**config.mk**
```make
export PLATFORM = ihp-sg13g2
export DESIGN_NAME = qos_way_arbiter
export DESIGN_NICKNAME = d
export VERILOG_FILES = /design/src/rtl/qos_way_arbiter.sv
export SDC_FILE = /design/constraint.sdc
export NUM_CORES = 1
export LEC_CHECK = 0
export BUFFER_PORTS_ARGS = -buffer_cell sg13g2_buf_2
export CAP_MARGIN = 20
export CORE_AREA = 20 20 83 86
export CTS_BUF_LIST = sg13g2_buf_4 sg13g2_buf_8
export DETAILED_ROUTE_END_ITERATION = 12
export DIE_AREA = 0 0 103 106
export GPL_TIMING_DRIVEN = 1
export PLACE_DENSITY_LB_ADDON = 0.15
export SYNTH_ARGS = -nofsm -noshare
export SYNTH_HDL_FRONTEND = slang
export SYNTH_SLANG_ARGS = --single-unit
export TNS_END_PERCENT = 30
```
**constraint.sdc**
```tcl
create_clock -name pclk -period 2.25 [get_ports pclk]
set_clock_uncertainty 0.1 [all_clocks]
set_input_delay 0.1125 -clock pclk [delete_from_list [all_inputs] [get_ports pclk]]
set_output_delay 0.1125 -clock pclk [all_outputs]
set_load 0.02 [all_outputs]
```
**src/rtl/qos_way_arbiter.sv**
```systemverilog
// qos_way_arbiter: grants one shared downstream port to one of SLV_NUM ways.
// Priority is round-robin from a rotating pointer (qos_en=0), or highest
// eligible QoS with round-robin tie-break (qos_en=1). Each grant is held
// until last or a requester abort, and is followed by one dead IDLE cycle.
// Optional starvation guard: define QOS_ARB_STARVE_GUARD_EN to add per-way
// age counters; a way that has waited AGE_LIMIT cycles outranks any QoS.
module qos_way_arbiter #(
  parameter int SLV_NUM   = 3,
  parameter int ID_WIDTH  = 2,
  parameter int QOS_WIDTH = 2,
  parameter int AGE_LIMIT = 15
) (
  input  logic                           pclk,
  input  logic                           rst_b,
  input  logic [SLV_NUM-1:0]             way_en,
  input  logic                           qos_en,
  input  logic [SLV_NUM-1:0]             req,
  input  logic [SLV_NUM*QOS_WIDTH-1:0]   qos,
  input  logic                           last,
  output logic [SLV_NUM-1:0]             gnt,
  output logic [ID_WIDTH-1:0]            gnt_id,
  output logic                           gnt_vld,
  output logic                           busy
);

  // One extra priority bit so an aged way can sit above every QoS value.
  localparam int PW = QOS_WIDTH + 1;

  typedef enum logic {IDLE, GRANT} state_e;

  state_e                state_q;
  logic [SLV_NUM-1:0]    gnt_q;
  logic [ID_WIDTH-1:0]   gnt_id_q;
  logic [ID_WIDTH-1:0]   ptr_q;
  logic                  vld_q;

  logic [SLV_NUM-1:0]    elig;
  logic [PW-1:0]         pri [SLV_NUM];
  logic                  win_found;
  logic [ID_WIDTH-1:0]   win_id;
  logic                  rel;
  logic [ID_WIDTH-1:0]   ptr_nxt;

`ifdef QOS_ARB_STARVE_GUARD_EN
  localparam int AGE_W = $clog2(AGE_LIMIT + 1);
  logic [AGE_W-1:0]      age_q [SLV_NUM];
`endif

  assign elig = req & way_en;

  // Effective priority per way: QoS (or flat 0 in round-robin mode), aged ways on top.
  always_comb begin
    for (int i = 0; i < SLV_NUM; i++) begin
      pri[i] = '0;
      if (qos_en) pri[i] = {1'b0, qos[i*QOS_WIDTH +: QOS_WIDTH]};
`ifdef QOS_ARB_STARVE_GUARD_EN
      if (age_q[i] == AGE_W'(AGE_LIMIT)) pri[i] = PW'(1) << QOS_WIDTH;
`endif
    end
  end

  // Walk ways in round-robin order from ptr; strictly-greater keeps the
  // earliest way in that order among equal top priorities.
  always_comb begin
    logic [PW-1:0]       best;
    logic [ID_WIDTH-1:0] sel;
    int                  idx;
    win_found = 1'b0;
    win_id    = '0;
    best      = '0;
    sel       = '0;
    idx       = 0;
    for (int k = 0; k < SLV_NUM; k++) begin
      idx = int'(ptr_q) + k;
      if (idx >= SLV_NUM) idx = idx - SLV_NUM;
      sel = ID_WIDTH'(idx);
      if (elig[sel] && (!win_found || pri[sel] > best)) begin
        win_found = 1'b1;
        win_id    = sel;
        best      = pri[sel];
      end
    end
  end

  // Release on final beat or when the granted requester withdraws.
  assign rel     = last || !req[gnt_id_q];
  assign ptr_nxt = (gnt_id_q == ID_WIDTH'(SLV_NUM - 1)) ? '0 : gnt_id_q + 1'b1;

  // Grant FSM with registered outputs; pointer moves only on release.
  always_ff @(posedge pclk or negedge rst_b) begin
    if (!rst_b) begin
      state_q  <= IDLE;
      gnt_q    <= '0;
      gnt_id_q <= '0;
      vld_q    <= 1'b0;
      ptr_q    <= '0;
    end else begin
      case (state_q)
        IDLE: begin
          if (win_found) begin
            state_q  <= GRANT;
            gnt_q    <= SLV_NUM'(1) << win_id;
            gnt_id_q <= win_id;
            vld_q    <= 1'b1;
          end
        end
        GRANT: begin
          if (rel) begin
            state_q  <= IDLE;
            gnt_q    <= '0;
            gnt_id_q <= '0;
            vld_q    <= 1'b0;
            ptr_q    <= ptr_nxt;
          end
        end
        default: state_q <= IDLE;
      endcase
    end
  end

`ifdef QOS_ARB_STARVE_GUARD_EN
  // Age each waiting way; clear on grant or loss of eligibility, saturate at the limit.
  always_ff @(posedge pclk or negedge rst_b) begin
    if (!rst_b) begin
      for (int i = 0; i < SLV_NUM; i++) age_q[i] <= '0;
    end else begin
      for (int i = 0; i < SLV_NUM; i++) begin
        if (!elig[i] || gnt_q[i] ||
            (state_q == IDLE && win_found && win_id == ID_WIDTH'(i)))
          age_q[i] <= '0;
        else if (age_q[i] != AGE_W'(AGE_LIMIT))
          age_q[i] <= age_q[i] + 1'b1;
      end
    end
  end
`endif

  assign gnt     = gnt_q;
  assign gnt_id  = gnt_id_q;
  assign gnt_vld = vld_q;
  assign busy    = (state_q == GRANT);

endmodule

```
# After elaboration in Yosys (flattened, before gate mapping)
# Index checks and enable logic that the tools add are counted.
# classes
n_mux	44
order_cmp	12
n_shift	1
reduce_logical	10
n_eq_ne	3
n_addsub	6
n_bitwise	5
# ops
operator	n
$mux W3	10
$mux W2	12
$bmux W3 S2	3
$lt A2 B3 Y1 const B	4
$mux W1	11
$ge A3 B3 Y1 const B	3
$not A2 Y3	3
$bmux W1 S2	4
$ge A3 B2 Y1 const B	2
$gt A3 B3 Y1	2
$pmux W3 S2	1
$sub A2 B2 Y2 const B	3
$pmux W1 S2	2
$pmux W2 S2	1
$reduce_and A2 Y1	2
$add A2 B1 Y3 const B	1
$add A2 B2 Y3 const B	1
$and A3 B3 Y3	1
$logic_not A1 Y1	3
$logic_or A1 B1 Y1	3
$shl A1 B2 Y3 const A	1
$add A2 B1 Y2 const B	1
$eq A2 B2 Y1 const B	1
$ge A2 B2 Y1 const B	1
4 further kinds	5
# totals
ff_bits	9
out_inout_bits	7
word_cells	86

# Depth between registers and ports, before layout
# Gate-level depths: netlist of run 1.
# depth
word_depth	18
depth_mapped	10
ltp_nobuf	8

# Worst setup path before layout of run 1
# No wires, ideal clock.
# synth_path
path_kind	register -> register
from	reg ptr_q[0]
to	reg gnt_id_q[0], in the netlist gnt_id[0]
t_required_ps	2028
stages_incl_launch_ff	10
period_less_slack_ps	1587
slack_ps	663
t_arrival_ps	1365
path_cell_list	dfrbpq_1 -> buf_16 -> mux2_2 -> a22oi_1 -> nand2b_1 -> a221oi_1 -> nor3_2 -> o21ai_1 -> mux2_1 -> mux2_1
# synth_via
elab_chain_cells	17
word_cells_on_any_way	49
classes_between	add/sub: 5; order compare: 5; eq/ne: 1; mux: 28; bitwise: 3; reduce/logical: 7
# synth_rtl
element	line	source
start, declared	34	logic [ID_WIDTH-1:0] ptr_q;
start signal, assigned	113	ptr_q <= ptr_nxt;
$add A2 B1 Y3 (tied with other cells)	74	idx = int'(ptr_q) + k;
$ge A3 B2 Y1 (tied with other cells)	75	if (idx >= SLV_NUM) idx = idx - SLV_NUM;
$mux W2 / $not A2 Y3 (equally long branches)	75, 80	
$not A2 Y3 (implied by the code) / $bmux W3 S2 (equally long branches)	77, 80	
$bmux W3 S2 / $mux W3 (equally long branches)	77, 80	
$mux W3, on equally long branches (2 in series)	77, 80	
$gt A3 B3 Y1	77	if (elig[sel] && (!win_found || pri[sel] > best)) begin
$logic_or A1 B1 Y1	77	
$logic_and A1 B1 Y1	77	
$mux W3 / $mux W1 (equally long branches)	77	
$gt A3 B3 Y1 / $logic_not A1 Y1 (equally long branches)	77	
$logic_or A1 B1 Y1	77	
$logic_and A1 B1 Y1	77	
$mux W2 / $mux W1 (equally long branches)	77	
$mux W2 / $ne A2 B2 Y1 (equally long branches)	--	
$pmux W2 S2 / $reduce_and A2 Y1 (equally long branches)	--	
end signal, assigned	103	gnt_id_q <= win_id;
end, declared	33	logic [ID_WIDTH-1:0] gnt_id_q;
# Parallel ways exist; a longest one is shown, timed or not. The select of a mux whose other input is x is not followed.
# A chain may end at the register's enable or synchronous reset.

# Final worst setup path of run 1
# layout_path
from	reg ptr_q[0]
to	reg gnt_q[2], in the netlist gnt[2]
# layout_via
elab_chain_cells	18
word_cells_on_any_way	50
classes_between	add/sub: 5; order compare: 5; eq/ne: 1; shift: 1; mux: 28; bitwise: 3; reduce/logical: 7
# layout_rtl
element	line	source
$add A2 B1 Y3 (tied with other cells)	74	
$ge A3 B2 Y1 (tied with other cells)	75	
$mux W2 / $not A2 Y3 (equally long branches)	75, 80	
$not A2 Y3 (implied by the code) / $bmux W3 S2 (equally long branches)	77, 80	
$bmux W3 S2 / $mux W3 (equally long branches)	77, 80	
$mux W3, on equally long branches (2 in series)	77, 80	
$gt A3 B3 Y1	77	
$logic_or A1 B1 Y1	77	
$logic_and A1 B1 Y1	77	
$mux W3 / $mux W1 (equally long branches)	77	
$gt A3 B3 Y1 / $logic_not A1 Y1 (equally long branches)	77	
$logic_or A1 B1 Y1	77	
$logic_and A1 B1 Y1	77	
$mux W2	77	
$shl A1 B2 Y3	102	gnt_q <= SLV_NUM'(1) << win_id;
$mux W3	100	if (win_found) begin
$pmux W3 S2	98	case (state_q)
end signal, assigned	102	
end, declared	32	logic [SLV_NUM-1:0] gnt_q;
# Parallel ways exist; a longest one is shown, timed or not. The select of a mux whose other input is x is not followed.

==> results of run 1 <==
## layout make-up
class / count / area, sq um / area share [%]
clock inverters: 1 / 5.44 / 0.275
clock buffers: 3 / 43.5 / 2.20
repair buffers: 28 / 243 / 12.3
multi-input cells: 118 / 1310 / 66.0
flip-flops and latches: 7 / 343 / 17.3
inverters: 7 / 38.1 / 1.92
## power groups by stage
stage,Sequential (mW),Combinational (mW),Clock [mW]
after detailed placement,0.292,0.572,0
final,0.292,0.583,0.0824
after floorplan,0.297,0.478,0
after CTS,0.292,0.579,0.0827
after global placement,0.290,0.572,0
after global routing,0.298,0.635,0.0891
## cell usage in the layout, fill, tap and decap left out, drive strengths merged, types with 2 or more instances in the layout
cell / instances
nor2: 8
dfrbpq: 7
or4: 2
nor3: 2
nor4: 2
a22oi: 16
and2: 9
buf: 31
nand2b: 2
nor2b: 5
a21oi: 7
inv: 8
nand3b: 3
a21o: 11
nand4: 2
mux2: 12
a221oi: 6
nand2: 13
o21ai: 11
nand3: 3
## worst max-delay path by stage
stage	cells after the start	slack, ns	startpoint	to
5_1_grt	9	0.14	ptr_q[0]$_DFFE_PN0P_	gnt_id[0]$_DFFE_PN0P_
3_3_place_gp	9	0.42	ptr_q[0]$_DFFE_PN0P_	gnt[2]$_DFFE_PN0P_
6_report	9	0.33	ptr_q[0]$_DFFE_PN0P_	gnt[2]$_DFFE_PN0P_
4_1_cts	9	0.32	ptr_q[0]$_DFFE_PN0P_	gnt[2]$_DFFE_PN0P_
3_5_place_dp	9	0.34	ptr_q[0]$_DFFE_PN0P_	gnt[2]$_DFFE_PN0P_
2_1_floorplan	9	0.66	ptr_q[0]$_DFFE_PN0P_	gnt_id[0]$_DFFE_PN0P_
## worst max-delay path: cells and delay by family (launching register included)
family                 cells  cell delay (ns)
buffers and inverters      1             0.18
AND/OR/NAND/NOR            3             0.41
XOR/XNOR                   1             0.15
flip-flops                 1             0.25
AO/OA/AOI/OAI              4             0.72
## flip-flops by register name (all words and copies together) (netlist names)
name	count
gnt	2
ptr_q	2
busy	1
gnt_id	1
gnt_vld	1
## metrics by stage
step / instances / power [mW] / hold WS (ns)
2_1_floorplan: 140 / 0.775 / 0.110
3_3_place_gp: 160 / 0.862 / 0.199
3_5_place_dp: 160 / 0.864 / 0.203
4_1_cts: 164 / 0.953 / 0.0931
5_1_grt: 164 / 1.02 / 0.0977
6_report: 164 / 0.957 / 0.0902
## routing by layer
layer / wire length, microns / vias up / global-route usage, %
Metal5: 0 / - / 0
Metal4: 229 / 0 / 0
Metal3: 1730 / 48 / 7.60
Metal2: 2200 / 551 / 14.3
Metal1: - / 578 / -
## cells by family after synthesis
family	count (synthesis)	synth area share [%]
AOI/OAI and AO/OA	51	31.6
xor gates and xnor gates	1	0.805
buffers and inverters	15	8.55
DFF	7	19.0
muxes	12	12.4
and+or+nand+nor	54	27.7
==> impl_metrics.ini, run 1 <==
[power_and_ir_drop]
pwr-share-clk_pct = 8.6
seqPwrFrac_pct = 30.5
swShare_pct = 42.0
p_leak_nw = 119
irDropWorstVdd_mv = 5.07
intPower_uw = 555
p_per_area_nw_per_um2 = 484
p_comb_share_pct = 60.9
power.switching_uw = 402

[cells_and_area]
stdcell_area_sq_um = 1980
drive_gt1_share_pct = 18.9
nets = 181
fill_cells = 237
fin_util_pct = 52.5
num_antenna_cells = 0
syn2layout_area_growth_pct = 9.76

[critical_path]
r2r-end = gnt[2]$_DFFE_PN0P_
timing.rr.start = ptr_q[0]$_DFFE_PN0P_
endpoint_kind = flop
criticalPathCategory = flop to flop
crit_path_cell_trace = buf_1, xnor2_1, a22oi_1, a221oi_1, a221oi_1, or4_1, nand3_1, a22oi_1, and3_1
r2r_slack_ns = 0.33
slowest_stage = dfrbpq_1
cp_max_fo = 6
slowest_delay_ns = 0.25
startpoint_type = flop
r2r_cells = 9
cp.arrival_ns = 1.86
required_ns = 2.20

[yosys]
seq_area_frac_synth_pct = 19.0
yosys-top-cells-count = 16 x a22oi_1, 13 x nand2_1, 11 x a21o_1, 11 x o21ai_1
ys_types = 31
synth_area_sq_um = 1800
syn-mean-instance-area_sq_um = 12.9
synth_fp_nets = 156
ys_warn_count = 1
yosysMostFrequentCell = a22oi_1
netlist_instances = 140
synthFlopType = dfrbpq_1
yosys.area.top_type = dfrbpq_1
synth_area_leaders = dfrbpq_1 19%, a22oi_1 9.6%, mux2_1 9.1%
synth_seq_cells = 7
yosysTopAreaCellShare_pct = 19.0

[placement]
finalWeightedCongestion = 0.489
hpwlAfterDp_microns = 3310
place_area_sq_um = 1930
port_buffers = 22
place_ws_ns = 0.342

[route]
routed_wl_microns = 4150
via_per_inst = 7.18
dr.pass1.iters = 5
num_vias = 1177
routedWlPerCell_microns = 25.3
drt_iter0_drc = 64
ant_nets = 0
drc = 0

[outcome]
status = completed

[sta]
rsz0062_at_grt = no
finalCritPeriodShare_pct = 85.3
setup_tns_ns = 0
finalHoldViolCount = 0
slew_headroom_pct = 89.6
timing.final.max_slew_violations = 0
worst_pin_slew_ns = 0.260
setup_violations = 0
drv_fanout = 0
fin_ws_ns = 0.331
layout_min_cycle_time_ns = 1.92
max_freq_ghz = 0.521

[cts]
cts.sinks = 7
clk_latency_ns = 0.16
post_cts_resized = 0
htree_levels = 1
cts_tree = built
cts_root_buffer = buf_4
clockBufferDepth = 2
numCtsBuffers = 3
clk_pin_slew_ns = 0.04
hold_buffers = 0
postCtsSetupRepairBufs = 0

[floorplan]
die-width_microns = 103
fp.coreArea_sq_um = 3770
row_count = 16
start_util_pct = 47.8
n_tap_cell = 0
dieArea_sq_um = 10900
dieHeight_microns = 106
io_pins = 23

[flow_run]
drv_cap = 0

[grt]
grt_overflow_total = 0
grt_pass1_wl_microns = 6470
antenna_found_initial = 0
grt_max_degree = 9
grt_pass1_vias = 1129
grt.total_usage_pct = 5.21

[worst_hold_path]
min_path_type = input pin to asynchronous set/reset pin
No activity file was read; power rests on OpenSTA's default activity.
==> inputs of run 2 (changes only) <==
--- a/config.mk
+++ b/config.mk
@@ -12,6 +12,7 @@
 export DETAILED_ROUTE_END_ITERATION = 12
 export DIE_AREA = 0 0 103 106
 export GPL_TIMING_DRIVEN = 1
+export MAX_ROUTING_LAYER = Metal4
 export PLACE_DENSITY_LB_ADDON = 0.15
 export SYNTH_ARGS = -nofsm -noshare
 export SYNTH_HDL_FRONTEND = slang
==> run 2 against run 1 <==
Die area is the same. Utilization is the same. Combinational power is essentially flat. Register-to-register slack lost 0.03 ns. Sequential power is essentially flat. Setup slack lost 0.027 ns. Total power grew 0.21%. Worst hold slack gained 0.0038 ns. Sequential cell count is the same. Critical path depth is the same. Critical endpoint unchanged.
==> impl_metrics.ini, run 2 (synthesized netlist as in run 1, its figures left out) <==
[outcome]
status = completed

[power_and_ir_drop]
p_leak_nw = 119
intPower_uw = 555
seqPwrFrac_pct = 30.4
p_per_area_nw_per_um2 = 485
total_power_uw = 959
p_comb_share_pct = 60.9
irDropWorstVdd_mv = 5.08
power.switching_uw = 405
swShare_pct = 42.2
pwr-share-clk_pct = 8.7

[sta]
finalHoldViolCount = 0
finalCritPeriodShare_pct = 86.5
setup_tns_ns = 0
max_freq_ghz = 0.514
rsz0062_at_grt = no
drv_fanout = 0
fin_ws_ns = 0.304
slew_headroom_pct = 90.0
timing.final.max_slew_violations = 0
setup_violations = 0
worst_pin_slew_ns = 0.250
layout_min_cycle_time_ns = 1.95

[floorplan]
die-width_microns = 103
start_util_pct = 47.8
dieHeight_microns = 106
io_pins = 23
n_tap_cell = 0
row_count = 16
dieArea_sq_um = 10900
fp.coreArea_sq_um = 3770

[cts]
hold_buffers = 0
clockBufferDepth = 2
postCtsSetupRepairBufs = 0
cts_tree = built
cts.sinks = 7
clk_latency_ns = 0.16
htree_levels = 1
numCtsBuffers = 3
clk_pin_slew_ns = 0.04
cts_root_buffer = buf_4
post_cts_resized = 0

[route]
dr.pass1.iters = 4
routedWlPerCell_microns = 25.3
wl_metal2_microns = 2280
drt_iter0_drc = 86
wl_metal3_microns = 1720
wl_metal4_microns = 147
via_per_inst = 7.14
drc = 0
routed_wl_microns = 4150
ant_nets = 0
num_vias = 1171

[critical_path]
path_buf_inv = 1
slowest_stage = dfrbpq_1
criticalPathCategory = flop to flop
crit_family = compound AO/OA/AOI/OAI gates
endpoint_kind = flop
required_ns = 2.19
r2r_cells = 9
startpoint_type = flop
slowest_delay_ns = 0.25
cp.arrival_ns = 1.89
crit_path_cell_trace = buf_1, xnor2_1, a22oi_1, a221oi_1, a221oi_1, or4_1, nand3_1, a22oi_1, and3_1
cp.depth = 9
cp_max_fo = 6

[cells_and_area]
final_common_cell = buf_2
nets = 181
num_antenna_cells = 0
multiInputGateArea_sq_um = 1310
regArea_sq_um = 343
stdcell_area_sq_um = 1980
drive_gt1_share_pct = 18.9
mostFrequentLayoutCells = 22 x buf_2, 16 x a22oi_1, 13 x nand2_1
syn2layout_area_growth_pct = 9.76
fill_cells = 237

[worst_hold_path]
min_path_type = input pin to asynchronous set/reset pin

[grt]
grt_max_degree = 9
grt.total_usage_pct = 7.34
grt_overflow_total = 0
grt_pass1_wl_microns = 6510
grt_pass1_vias = 1131
antenna_found_initial = 0

[placement]
finalWeightedCongestion = 0.601
hpwlAfterDp_microns = 3310
place_ws_ns = 0.342
port_buffers = 22
place_area_sq_um = 1930

[flow_run]
drv_cap = 0
## run 2: cell counts in the layout (fill, tap and decap cells not counted)
No cell type changed its count.
## run 2: path summary, 6_finish.rpt
kind,start,endpoint,slack (ns)
worst max-delay path,ptr_q[0]$_DFFE_PN0P_,gnt[2]$_DFFE_PN0P_,0.30
worst min-delay path,rst_b,ptr_q[1]$_DFFE_PN0P_,0.09
worst max register to register,ptr_q[0]$_DFFE_PN0P_,gnt[2]$_DFFE_PN0P_,0.30
worst min register to register,gnt_vld$_DFFE_PN0P_,gnt_vld$_DFFE_PN0P_,0.22
max in group asynchronous,rst_b,gnt[2]$_DFFE_PN0P_,1.93
min in group pclk,last,ptr_q[1]$_DFFE_PN0P_,0.19
## run 2: final cells by class
class	instances	area share [%]
multi-input cells	118	66.0
inverters	7	1.92
clock inverters	1	0.275
clock buffers	3	2.20
repair buffers	28	12.3
flip-flops and latches	7	17.3
## run 2: per-stage QoR
step                cells  hold slack [ns]  util (%)
floorplan             140            0.110         -
global placement      160            0.199      51.2
detailed placement    160            0.203      51.2
CTS                   164           0.0931      52.5
global route          164           0.0974      52.5
finish                164           0.0940      52.5
## run 2: routing by layer
metal / up-vias / share of wire, % / track usage [%]
Metal5: - / 0 / -
Metal4: 0 / 3.5 / 0
Metal3: 45 / 41 / 7.60
Metal2: 550 / 55 / 14.3
Metal1: 576 / - / -
## run 2: power by group through the flow
| stage | registers (mW) | logic (mW) | clock network, mW |
|---|---|---|---|
| 2_1_floorplan | 0.297 | 0.478 | 0 |
| 5_1_grt | 0.299 | 0.635 | 0.0891 |
| 3_3_place_gp | 0.290 | 0.572 | 0 |
| 4_1_cts | 0.292 | 0.579 | 0.0827 |
| 6_report | 0.292 | 0.584 | 0.0831 |
| 3_5_place_dp | 0.292 | 0.572 | 0 |
